===== config.mk =====
export PLATFORM = asap7
export DESIGN_NAME = hyperbus_arbiter
export DESIGN_NICKNAME = d
export VERILOG_FILES = /design/src/rtl/hyperbus_arbiter.sv
export SDC_FILE = /design/constraint.sdc
export NUM_CORES = 1
export LEC_CHECK = 0
export BUFFER_PORTS_ARGS = -buffer_cell BUFx4_ASAP7_75t_R
export CAP_MARGIN = 20
export CORE_UTILIZATION = 59
export CORNER = WC
export DETAILED_ROUTE_END_ITERATION = 6
export GPL_TIMING_DRIVEN = 0
export PLACE_DENSITY_LB_ADDON = 0.1
export SLEW_MARGIN = 20
export SYNTH_ARGS = -nofsm -noshare
export SYNTH_HDL_FRONTEND = slang
export SYNTH_SLANG_ARGS = --single-unit
export TNS_END_PERCENT = 10

===== constraint.sdc =====
# times in ps, capacitances in fF
create_clock -name hbus_clk -period 660 [get_ports hbus_clk]
set_input_delay 132 -clock hbus_clk [delete_from_list [all_inputs] [get_ports hbus_clk]]
set_output_delay 132 -clock hbus_clk [all_outputs]
set_load 5 [all_outputs]

===== src/rtl/hyperbus_arbiter.sv =====
`default_nettype none
// ============================================================================
//  Module   : hyperbus_arbiter
//  Purpose  : Two-port round-robin arbiter in front of one HyperBus controller
//             request interface. Each port has a single-entry pending register.
//             One transaction is in flight downstream at a time. Completions
//             and read data are routed back to the granted port. A watchdog
//             aborts transactions whose completion never arrives.
//  Ports    : hbus_clk/hbus_rst      clock, synchronous active-high reset
//             mN_adr_i/dat_i/mask_i  request address, write data and mask
//             mN_rrq/mN_wrq          single-cycle read/write request pulses
//             mN_dat_o               read data, held until the next read
//             mN_ready/valid/err     write-ack, read-valid and abort pulses
//             mN_busy                port has a pending or in-flight request
//             hbus_adr_o/dat_o/mask_o, hbus_rrq/wrq   controller request side
//             hbus_dat_i, hbus_ready/valid/busy       controller response side
//  Revision : 1.0  initial release
// ============================================================================
module hyperbus_arbiter #(
  parameter int HBUS_ADDR_WIDTH = 32,
  parameter int HBUS_DATA_WIDTH = 16,
  parameter int TIMEOUT         = 1024
) (
  input  logic                         hbus_clk,
  input  logic                         hbus_rst,
  input  logic [HBUS_ADDR_WIDTH-1:0]   m0_adr_i,
  input  logic [HBUS_DATA_WIDTH-1:0]   m0_dat_i,
  input  logic [HBUS_DATA_WIDTH/8-1:0] m0_mask_i,
  input  logic                         m0_rrq,
  input  logic                         m0_wrq,
  output logic [HBUS_DATA_WIDTH-1:0]   m0_dat_o,
  output logic                         m0_ready,
  output logic                         m0_valid,
  output logic                         m0_err,
  output logic                         m0_busy,
  input  logic [HBUS_ADDR_WIDTH-1:0]   m1_adr_i,
  input  logic [HBUS_DATA_WIDTH-1:0]   m1_dat_i,
  input  logic [HBUS_DATA_WIDTH/8-1:0] m1_mask_i,
  input  logic                         m1_rrq,
  input  logic                         m1_wrq,
  output logic [HBUS_DATA_WIDTH-1:0]   m1_dat_o,
  output logic                         m1_ready,
  output logic                         m1_valid,
  output logic                         m1_err,
  output logic                         m1_busy,
  output logic [HBUS_ADDR_WIDTH-1:0]   hbus_adr_o,
  output logic [HBUS_DATA_WIDTH-1:0]   hbus_dat_o,
  output logic [HBUS_DATA_WIDTH/8-1:0] hbus_mask_o,
  output logic                         hbus_rrq,
  output logic                         hbus_wrq,
  input  logic [HBUS_DATA_WIDTH-1:0]   hbus_dat_i,
  input  logic                         hbus_ready,
  input  logic                         hbus_valid,
  input  logic                         hbus_busy
);

  localparam int          MASK_WIDTH = HBUS_DATA_WIDTH / 8;
  localparam logic [15:0] WD_LOAD    = 16'(TIMEOUT - 1);

  typedef enum logic [1:0] {
    IDLE  = 2'd0,
    ISSUE = 2'd1,
    WAIT  = 2'd2
  } state_t;

  state_t state, state_d;
  logic   grant, grant_d;
  logic   last;
  logic   issue_we;
  logic [15:0] wd;

  logic [1:0] pend_v, pend_v_d;
  logic [1:0] pend_we;
  logic [HBUS_ADDR_WIDTH-1:0] pend_adr  [2];
  logic [HBUS_DATA_WIDTH-1:0] pend_dat  [2];
  logic [MASK_WIDTH-1:0]      pend_mask [2];

  logic [1:0] busy, busy_d;
  logic [1:0] ready_q, valid_q, err_q;
  logic [HBUS_DATA_WIDTH-1:0] dat_q [2];

  logic [1:0] accept;
  logic       start, complete, abort;

  // A request is taken only while the port is idle; otherwise it is dropped.
  assign accept = {m1_rrq | m1_wrq, m0_rrq | m0_wrq} & ~busy;

  always_comb begin
    state_d  = state;
    grant_d  = grant;
    start    = 1'b0;
    complete = 1'b0;
    abort    = 1'b0;
    case (state)
      IDLE: begin
        if ((pend_v != 2'b00) && !hbus_busy) begin
          state_d = ISSUE;
          start   = 1'b1;
          // On a tie the port that was not served last wins.
          grant_d = (pend_v == 2'b11) ? ~last : pend_v[1];
        end
      end
      ISSUE: state_d = WAIT;
      WAIT: begin
        // Completion is checked first so it wins over a same-cycle expiry.
        if (issue_we ? hbus_ready : hbus_valid) begin
          complete = 1'b1;
          state_d  = IDLE;
        end else if (wd == 16'd1) begin
          // Expiry one cycle before zero so err lands TIMEOUT cycles after
          // the downstream request pulse.
          abort   = 1'b1;
          state_d = IDLE;
        end
      end
      default: state_d = IDLE;
    endcase

    pend_v_d = pend_v;
    busy_d   = 2'b00;
    for (int n = 0; n < 2; n++) begin
      if (accept[n]) begin
        pend_v_d[n] = 1'b1;
      end else if (start && (grant_d == 1'(n))) begin
        pend_v_d[n] = 1'b0;
      end
      busy_d[n] = pend_v_d[n] | ((state_d != IDLE) && (grant_d == 1'(n)));
    end
  end

  always_ff @(posedge hbus_clk) begin
    if (hbus_rst) begin
      state       <= IDLE;
      grant       <= 1'b0;
      last        <= 1'b1;
      issue_we    <= 1'b0;
      wd          <= '0;
      pend_v      <= '0;
      pend_we     <= '0;
      busy        <= '0;
      ready_q     <= '0;
      valid_q     <= '0;
      err_q       <= '0;
      hbus_adr_o  <= '0;
      hbus_dat_o  <= '0;
      hbus_mask_o <= '0;
      hbus_rrq    <= 1'b0;
      hbus_wrq    <= 1'b0;
      for (int n = 0; n < 2; n++) begin
        pend_adr[n]  <= '0;
        pend_dat[n]  <= '0;
        pend_mask[n] <= '0;
        dat_q[n]     <= '0;
      end
    end else begin
      state    <= state_d;
      grant    <= grant_d;
      pend_v   <= pend_v_d;
      busy     <= busy_d;
      hbus_rrq <= 1'b0;
      hbus_wrq <= 1'b0;
      ready_q  <= '0;
      valid_q  <= '0;
      err_q    <= '0;

      // Simultaneous rrq and wrq resolve to a write.
      if (accept[0]) begin
        pend_we[0]  <= m0_wrq;
        pend_adr[0] <= m0_adr_i;
        if (m0_wrq) begin
          pend_dat[0]  <= m0_dat_i;
          pend_mask[0] <= m0_mask_i;
        end
      end
      if (accept[1]) begin
        pend_we[1]  <= m1_wrq;
        pend_adr[1] <= m1_adr_i;
        if (m1_wrq) begin
          pend_dat[1]  <= m1_dat_i;
          pend_mask[1] <= m1_mask_i;
        end
      end

      if (start) begin
        hbus_adr_o  <= pend_adr[grant_d];
        hbus_dat_o  <= pend_dat[grant_d];
        hbus_mask_o <= pend_mask[grant_d];
        issue_we    <= pend_we[grant_d];
        hbus_wrq    <= pend_we[grant_d];
        hbus_rrq    <= ~pend_we[grant_d];
      end

      if (state == ISSUE) begin
        wd <= WD_LOAD;
      end else if (state == WAIT) begin
        wd <= wd - 16'd1;
      end

      if (complete) begin
        last <= grant;
        if (issue_we) begin
          ready_q[grant] <= 1'b1;
        end else begin
          valid_q[grant] <= 1'b1;
          dat_q[grant]   <= hbus_dat_i;
        end
      end
      if (abort) begin
        last         <= grant;
        err_q[grant] <= 1'b1;
      end
    end
  end

  assign m0_dat_o = dat_q[0];
  assign m1_dat_o = dat_q[1];
  assign m0_ready = ready_q[0];
  assign m1_ready = ready_q[1];
  assign m0_valid = valid_q[0];
  assign m1_valid = valid_q[1];
  assign m0_err   = err_q[0];
  assign m1_err   = err_q[1];
  assign m0_busy  = busy[0];
  assign m1_busy  = busy[1];

endmodule
`default_nettype wire


==> results of run 1 <==
[cell usage in the layout, fill, tap and decap left out]
master,count
AND2x2,17
AND3x1,42
AND4x1,9
AND5x1,5
AO21x1,58
AO221x1,1
AO22x1,95
AO32x1,1
AOI211x1,1
AOI21x1,8
BUFx12f,2
BUFx2,77
BUFx3,3
BUFx4,218
BUFx4f,1
BUFx6f,3
BUFx8,24
DFFHQNx1,217
INVx1,213
INVx2,34
INVx3,1
NAND2x1,16
NAND2x2,1
NAND3x1,1
NOR2x1,10
NOR3x1,2
OA211x2,64
OA21x2,5
OAI21x1,6
OR2x2,2
OR3x1,25
OR3x2,1
OR4x1,67
XNOR2x2,4
[power groups by stage]
stage               registers [mW]  clock network, mW  logic (mW)
finish                       0.354              0.216       0.126
global route                 0.355              0.230       0.132
CTS                          0.354              0.218       0.126
detailed placement           0.364                  0       0.125
global placement             0.364                  0       0.125
floorplan                    0.362                  0      0.0881
[state kept, by name (all words and copies together), names as in the netlist, 2 cells and up]
signal / count
pend_adr: 64
dat_q: 32
hbus_adr_o: 32
pend_dat: 32
hbus_dat_o: 16
wd: 16
pend_mask: 4
busy: 2
err_q: 2
hbus_mask_o: 2
pend_v: 2
pend_we: 2
ready_q: 2
state: 2
valid_q: 2
[path summary, 6_finish.rpt]
kind	to	startpoint
worst min register to register	hbus_adr_o[19]$_SDFFE_PP0P_	hbus_adr_o[19]$_SDFFE_PP0P_
worst max register to register	hbus_adr_o[12]$_SDFFE_PP0P_	pend_v[1]$_SDFF_PP0_
worst min-delay path	ready_q[0]$_SDFF_PP0_	hbus_ready
worst max-delay path	m1_busy	busy[1]$_SDFF_PP0_
[worst max-delay path, stage by stage, from the launching register on]
cell and delay, ps:
DFFHQNx1 101, INVx1 29, BUFx4 54
[area by class of cell]
cell class | instances | area (sq um) | area share
timing repair buffer | 215 | 21.9 | 0.139
inverter | 248 | 11.4 | 0.0718
sequential | 217 | 63.3 | 0.400
clock buffer | 39 | 5.42 | 0.0343
multi-input combinational | 441 | 47.1 | 0.298
tap | 108 | 3.15 | 0.0199
buffer | 74 | 6.04 | 0.0381
[layer usage]
metal,share of wire,wire [um],track usage
M3,0.44,1250,0.224
M6,0,0,0
M5,0.058,163,0.0435
M2,0.37,1050,0.270
M7,0,0,0
M4,0.13,360,0.0497
[logic make-up (layout without fill, tap and decap cells)]
kind of cell	count (synthesis)	count (layout)	share of synthesized area
AOI/OAI and AO/OA	239	239	0.216
xor gates and xnor gates	4	4	0.00502
buffers and inverters	322	576	0.136
DFF	217	217	0.495
and+or+nand+nor	198	198	0.148
==> flow_metrics.env, run 1 <==
export IMPL_final_cells=1342
export IMPL_tns_ps=0
export IMPL_fin_crit_ps=456
export IMPL_reg2reg_setup_slack_ps=216
export IMPL_crit_path_start_kind="flop"
export IMPL_vias=9415
export IMPL_cp_max_fo=4
export IMPL_hold_ws_ps=34.1
export IMPL_rows=54
export IMPL_grt_pass1_vias=8909
export IMPL_fmax_mhz=2190
export IMPL_comb_power_share=0.181
export IMPL_die_w_um=16.7
export IMPL_seqPwrFrac=0.509
export IMPL_clk_pin_slew_ps=23
export IMPL_ant_nets=0
export IMPL_dr_pass1_iters=4
export IMPL_ys_ff_latch=217
export IMPL_fillers=1098
export IMPL_yosysUniqueCellTypes=31
export IMPL_worstMarginPinSlew_ps=151
export IMPL_antennaDiodeCount=0
export IMPL_cts_inserted_buffers=26
export IMPL_cts_hold_buf=0
export IMPL_yosysWarnings=1
export IMPL_power_switching_mw=0.175
export IMPL_grt_ovfl_total=0
export IMPL_drc_errors=0
export IMPL_dieHeight_um=16.7
export IMPL_routedWlPerCell_um=2.11
export IMPL_peakVddDrop_mv=1.66
export IMPL_final_setup_worst_slack_ps=204
export IMPL_wl_um=2830
export IMPL_finalClockSkew_ps=11.0
export IMPL_gp_congestion=0.564
export IMPL_p_clk_frac=0.310
export IMPL_hpwl_um=2080
export IMPL_powerDensity_mw_per_mm2=4400
export IMPL_period_share=0.690
export IMPL_num_io_pins=217
export IMPL_async_reset_ff_frac=0
export IMPL_hold_violations=0
export IMPL_hold_depth=2
export IMPL_switching_share=0.252
export IMPL_leakage_nw=2160
export IMPL_dp_slack_ps=138
export IMPL_dieArea_sq_um=279
export IMPL_clk_path_buf_depth=3
export IMPL_power_mw=0.696
export IMPL_ys_top_cells_by_count="DFFHQNx1 (217), INVx1 (213), AO22x1 (95), OR4x1 (67), BUFx2 (66)"
export IMPL_finalSetupViolCount=0
export IMPL_critPathRequiredTime_ps=528
export IMPL_htree_levels=1
export IMPL_initial_core_util=0.597
export IMPL_drt_iter0_markers=166
export IMPL_io_buffer_count=215
export IMPL_drv_slew=0
export IMPL_clock_root_buffer="BUFx4"
export IMPL_syn_avg_cell_area_sq_um=0.130
export IMPL_p_int_mw=0.519
export IMPL_cts_tree="done"
export IMPL_final_core_util=0.739
export IMPL_max_cap_viol_count=0
export IMPL_rsz0062_at_grt="no"
export IMPL_slew_headroom=0.527
export IMPL_drive_gt1_frac=0.370
export IMPL_cts_sinks=217
export IMPL_crit_path_end_kind="primary output"
export IMPL_vias_per_cell=7.02
export IMPL_synth_top_area_share=0.495
export IMPL_synth_top_area_cell="DFFHQNx1"
export IMPL_ys_seq_area_frac=0.495
export IMPL_reg2reg_depth=7
export IMPL_grt_total_usage=0.119
export IMPL_cts_resized=0
export IMPL_post_cts_repair_setup_buffers=0
export IMPL_hold_class="primary input to flop"
export IMPL_place_area_sq_um=153
export IMPL_yosysMostFrequentCell="DFFHQNx1"
export IMPL_dp_cells=1303
export IMPL_grt_start_max_net_pins=13
export IMPL_coreArea_sq_um=214
export IMPL_syn_area_sq_um=128
export IMPL_syn_instance_count=980
export IMPL_synth_ff_type="DFFHQNx1"
export IMPL_fin_area_sq_um=158
export IMPL_status="completed"
export IMPL_yosys_top_cells_area="DFFHQNx1 (50%), AO22x1 (9.8%), INVx1 (7.3%), OA211x2 (5.8%), OR4x1 (5.4%)"
export IMPL_grt_pass1_wl_um=4360
export IMPL_cp_arrival_ps=324
export IMPL_critPathKind="flop to primary output"
export IMPL_synth_nets=1105
export IMPL_clock_latency_ps=140
export IMPL_final_nets=1348
export IMPL_areaGrowthSynthToFinish_pct=23.9
Note: power is estimated with default switching activity, not from simulation.
==> inputs of run 2 (changes only) <==
ABC_AREA = 1   (was default)
CORE_UTILIZATION = 55   (was 59)
clock period = 440 ps   (was 660 ps; I/O delays follow)
==> flow_metrics.env, run 2 <==
export IMPL_clock_root_buffer="BUFx4"
export IMPL_slew_headroom=0.621
export IMPL_htree_levels=1
export IMPL_clock_latency_ps=145
export IMPL_dieArea_sq_um=304
export IMPL_ys_ff_latch=217
export IMPL_num_io_pins=217
export IMPL_synth_ff_type="DFFHQNx1"
export IMPL_async_reset_ff_frac=0
export IMPL_crit_path_start_kind="flop"
export IMPL_vias_per_cell=6.41
export IMPL_finalClockSkew_ps=14.2
export IMPL_dieHeight_um=17.4
export IMPL_hold_violations=0
export IMPL_antennaDiodeCount=0
export IMPL_synth_nets=1087
export IMPL_dr_pass1_iters=4
export IMPL_synth_top_area_share=0.482
export IMPL_powerDensity_mw_per_mm2=6950
export IMPL_drt_iter0_markers=93
export IMPL_max_cap_viol_count=0
export IMPL_tns_ps=0
export IMPL_die_w_um=17.4
export IMPL_syn_avg_cell_area_sq_um=0.136
export IMPL_cts_sinks=217
export IMPL_drc_errors=0
export IMPL_io_buffer_count=216
export IMPL_coreArea_sq_um=233
export IMPL_hold_class="primary input to flop"
export IMPL_final_nets=1448
export IMPL_wl_um=2730
export IMPL_drv_slew=0
export IMPL_yosysMostFrequentCell="DFFHQNx1"
export IMPL_ant_nets=0
export IMPL_rows=56
export IMPL_fillers=1146
export IMPL_status="completed"
export IMPL_final_cell_mix="BUFx4 (219), DFFHQNx1 (217), INVx1 (173)"
export IMPL_peakVddDrop_mv=3.49
export IMPL_vias=9313
export IMPL_final_core_util=0.740
export IMPL_yosysWarnings=1
export IMPL_critPathKind="flop to flop"
export IMPL_critPathRequiredTime_ps=559
export IMPL_cp_max_fo=10
export IMPL_grt_pass1_vias=9073
export IMPL_worstMarginPinSlew_ps=121
export IMPL_largest_register_ffs=64
export IMPL_ys_top_cells_by_count="DFFHQNx1 (217), INVx1 (174), NAND2x1 (115), OAI22x1 (91), AO21x1 (80)"
export IMPL_grt_ovfl_total=0
export IMPL_syn_instance_count=962
export IMPL_yosys_top_cells_area="DFFHQNx1 (48%), OAI22x1 (10%), NAND2x1 (7.7%), INVx1 (5.8%), AO21x1 (5.3%)"
export IMPL_cp_arrival_ps=548
export IMPL_largest_register="pend_adr"
export IMPL_syn_area_sq_um=131
export IMPL_leakage_nw=2320
export IMPL_initial_core_util=0.564
export IMPL_grt_start_max_net_pins=14
export IMPL_hpwl_um=1980
export IMPL_rsz0062_at_grt="no"
export IMPL_grt_total_usage=0.107
export IMPL_cts_inserted_buffers=27
export IMPL_drive_gt1_frac=0.370
export IMPL_finalSetupViolCount=0
export IMPL_fmax_mhz=2330
export IMPL_clk_pin_slew_ps=24
export IMPL_synth_top_area_cell="DFFHQNx1"
export IMPL_period_share=0.974
export IMPL_crit_path_end_kind="flop"
export IMPL_cts_tree="done"
export IMPL_fin_crit_ps=428
export IMPL_grt_pass1_wl_um=4340
export IMPL_gp_congestion=0.537
export IMPL_ys_seq_area_frac=0.482
export IMPL_power_mw=1.20
export IMPL_final_common_cell="BUFx4"
export IMPL_areaGrowthSynthToFinish_pct=31.2
export IMPL_clk_path_buf_depth=3
export IMPL_yosysUniqueCellTypes=26
export IMPL_routedWlPerCell_um=1.88
run 2: cells by family (layout without fill, tap and decap cells):
| group | count (synthesis) | count (layout) | synth area share |
|---|---|---|---|
| buf+inv | 234 | 613 | 0.0946 |
| flops | 217 | 217 | 0.482 |
| simple gates | 214 | 214 | 0.152 |
| compound gates | 297 | 297 | 0.271 |
run 2: area by class of cell:
class	count	area (sq um)	area share
Buffer	56	4.53	0.0263
Clock buffer	46	6.95	0.0404
Clock inverter	1	0.0729	0.000423
Inverter	178	7.90	0.0459
Multi-Input combinational cell	511	55.6	0.323
Sequential cell	217	63.3	0.368
Tap cell	112	3.27	0.0190
Timing Repair Buffer	332	30.6	0.178
run 2: final timing paths:
path,from,endpoint,slack [ps],depth (start not counted)
worst max register to register,pend_v[1]$_SDFF_PP0_,hbus_dat_o[11]$_SDFFE_PP0P_,12,10
worst max-delay path,pend_v[1]$_SDFF_PP0_,hbus_dat_o[11]$_SDFFE_PP0P_,12,10
worst min-delay path,m1_dat_i[9],pend_dat[1][9]$_SDFFCE_PN0P_,12,3
worst min register to register,hbus_adr_o[22]$_SDFFE_PP0P_,hbus_adr_o[22]$_SDFFE_PP0P_,76,1
run 2: critical path: stages, from the launching register on:
cell and delay [ps]:
DFFHQNx1 86, INVx1 25, OA21x2 37, BUFx6f 32
INVx2 15, AND2x4 32, NOR2x2 34, INVx4 34
BUFx3 50, AO21x1 41, OAI21x1 13
run 2: stage by stage:
step | instance area [sq um] | hold WS [ps] | cells | setup WS, ps
2_1_floorplan | 131 | 74.0 | 962 | 41.9
3_3_place_gp | 157 | 76.0 | 1290 | -11.9
3_5_place_dp | 157 | 76.2 | 1290 | -11.9
4_1_cts | 172 | 8.38 | 1449 | 3.34
5_1_grt | 172 | 1.13 | 1453 | 0.148
6_report | 172 | 11.9 | 1453 | 11.5
run 2: per-layer routing:
metal | routed length (um) | GRT usage | up-vias | share of wire
M1 | - | - | 3840 | -
M2 | 1070 | 0.252 | 4832 | 0.39
M3 | 1240 | 0.208 | 511 | 0.45
M4 | 306 | 0.0371 | 130 | 0.11
M5 | 111 | 0.0289 | 0 | 0.041
M6 | 0 | 0 | 0 | 0
M7 | 0 | 0 | - | 0
run 2: repair_timing:
item	in CTS	in global routing
endpoints found under the hold margin	128	0
hold buffers	112	0
resized for setup	2	1
setup buffers	0	4
setup endpoints to repair	16	34
run 2: where the power goes:
part / internal [mW] / leakage (nW) / total [mW] / switching, mW
registers: 0.521 / 578 / 0.546 / 0.0251
clock network: 0.231 / 129 / 0.390 / 0.160
logic: 0.114 / 1610 / 0.260 / 0.144
total: 0.865 / 2320 / 1.20 / 0.329
==> inputs of run 3 (changes only) <==
GPL_TIMING_DRIVEN = 1   (was 0)
HOLD_SLACK_MARGIN = 10.0   (was default)
==> flow_metrics.env, run 3 (synthesis results as in run 2) <==
export IMPL_status="completed"
export IMPL_reg2reg_depth=6
export IMPL_critPathKind="flop to flop"
export IMPL_peakVddDrop_mv=3.06
export IMPL_final_nets=1451
export IMPL_cp_max_fo=17
export IMPL_slowest_stage="DFFHQNx1"
export IMPL_cts_resized=0
export IMPL_htree_levels=1
export IMPL_worstMarginPinSlew_ps=248
export IMPL_clk_pin_slew_ps=23
export IMPL_hold_violations=0
export IMPL_tns_ps=0
export IMPL_dp_slack_ps=12.3
export IMPL_crit_path_start_kind="flop"
export IMPL_leakage_nw=2290
export IMPL_grt_ovfl_total=0
export IMPL_hpwl_um=1830
export IMPL_drive_gt1_frac=0.367
export IMPL_crit_path_end_kind="flop"
export IMPL_period_share=0.931
export IMPL_fmax_mhz=2440
export IMPL_hold_class="primary input to flop"
export IMPL_initial_core_util=0.564
export IMPL_cp_cell_sequence="INVx1 -> AOI21x1 -> NOR2x2 -> AND3x4 -> NAND2x2 -> OAI22x1"
export IMPL_grt_pass1_wl_um=4260
export IMPL_die_w_um=17.4
export IMPL_crit_buf_inv=1
export IMPL_clock_latency_ps=139
export IMPL_final_common_cell="BUFx4"
export IMPL_routedWlPerCell_um=1.86
export IMPL_p_clk_frac=0.294
export IMPL_dp_cells=1260
export IMPL_final_setup_worst_slack_ps=30.2
export IMPL_gp_congestion=0.530
export IMPL_io_buffer_count=216
export IMPL_max_cap_viol_count=0
export IMPL_finalSetupViolCount=0
export IMPL_cts_inserted_buffers=27
export IMPL_max_stage_delay_ps=105
export IMPL_dieArea_sq_um=304
export IMPL_largest_register_ffs=64
export IMPL_slew_headroom=0.225
export IMPL_dieHeight_um=17.4
export IMPL_power_switching_mw=0.320
export IMPL_wl_m2_um=1050
export IMPL_hold_depth=3
export IMPL_drt_iter0_markers=120
export IMPL_cts_sinks=217
export IMPL_cts_tree="done"
export IMPL_wl_m3_um=1240
export IMPL_grt_start_max_net_pins=39
export IMPL_clk_path_buf_depth=3
export IMPL_largest_register="pend_adr"
export IMPL_coreArea_sq_um=233
export IMPL_areaGrowthSynthToFinish_pct=30.7
export IMPL_p_int_mw=0.816
export IMPL_post_cts_repair_setup_buffers=0
export IMPL_ant_nets=0
export IMPL_cp_top_family="simple AND/OR/NAND/NOR gates"
export IMPL_num_io_pins=217
export IMPL_antennaDiodeCount=0
export IMPL_comb_power_share=0.227
export IMPL_path_depth=6
export IMPL_clock_root_buffer="BUFx4"
export IMPL_power_mw=1.14
export IMPL_rows=56
export IMPL_fin_crit_ps=410
export IMPL_cp_arrival_ps=531
export IMPL_switching_share=0.281
export IMPL_final_cell_mix="BUFx4 (219), DFFHQNx1 (217), INVx1 (173)"
export IMPL_vias_per_cell=6.50
export IMPL_cts_hold_buf=116
export IMPL_dr_pass1_iters=3
export IMPL_wl_m4_um=288
export IMPL_wl_um=2700
export IMPL_vias=9421
export IMPL_rsz0062_at_grt="no"
export IMPL_drc_errors=0
export IMPL_grt_total_usage=0.104
export IMPL_drv_slew=0
export IMPL_finalClockSkew_ps=11.8
export IMPL_final_cells=1449
export IMPL_critPathRequiredTime_ps=561
export IMPL_powerDensity_mw_per_mm2=6640
export IMPL_grt_pass1_vias=8928
export IMPL_seqPwrFrac=0.480
run 3: stage by stage:
stage          cell area, sq um  hold slack [ps]   util
2_1_floorplan               131             74.0      -
3_3_place_gp                155             76.2  0.665
3_5_place_dp                155             76.6  0.665
4_1_cts                     169             12.2  0.726
5_1_grt                     171             9.74  0.737
6_report                    171             20.0  0.737
run 3: worst reg2reg max path: cells and delay by family, from the launching register on:
family / cells / stage delay (ps)
and+or+nand+nor: 3 / 159
buffers and inverters: 1 / 46
AOI/OAI and AO/OA: 2 / 82
DFF: 1 / 105
run 3: worst paths after layout:
check | from | to | slack, ps
setup / recovery | issue_we$_SDFFE_PP0P_ | dat_q[1][5]$_SDFFCE_PN0P_ | 30
hold / removal | m1_dat_i[13] | pend_dat[1][13]$_SDFFCE_PN0P_ | 20
setup reg to reg | issue_we$_SDFFE_PP0P_ | dat_q[1][5]$_SDFFCE_PN0P_ | 30
hold reg to reg | hbus_dat_o[12]$_SDFFE_PP0P_ | hbus_dat_o[12]$_SDFFE_PP0P_ | 76
run 3: final cells by class:
type | instances | area [sq um]
Clock buffer | 39 | 5.55
Clock inverter | 1 | 0.321
Fill cell | 1123 | 61.3
Inverter | 178 | 7.92
Multi-Input combinational cell | 511 | 55.5
Sequential cell | 217 | 63.3
Tap cell | 112 | 3.27
Timing Repair Buffer | 391 | 35.6
run 3: per-layer routing:
metal  global-route usage  vias up  share of wire
M7                      0        -              0
M6                      0        0              0
M5                 0.0300        0          0.043
M4                 0.0333      124           0.11
M3                  0.201      529           0.46
M2                  0.248     4929           0.39
M1                      -     3839              -
run 3: power by group through the flow:
stage,logic [mW],registers (mW),clock network [mW]
2_1_floorplan,0.179,0.559,0
3_3_place_gp,0.238,0.561,0
3_5_place_dp,0.240,0.561,0
4_1_cts,0.255,0.546,0.338
5_1_grt,0.270,0.548,0.354
6_report,0.258,0.546,0.334
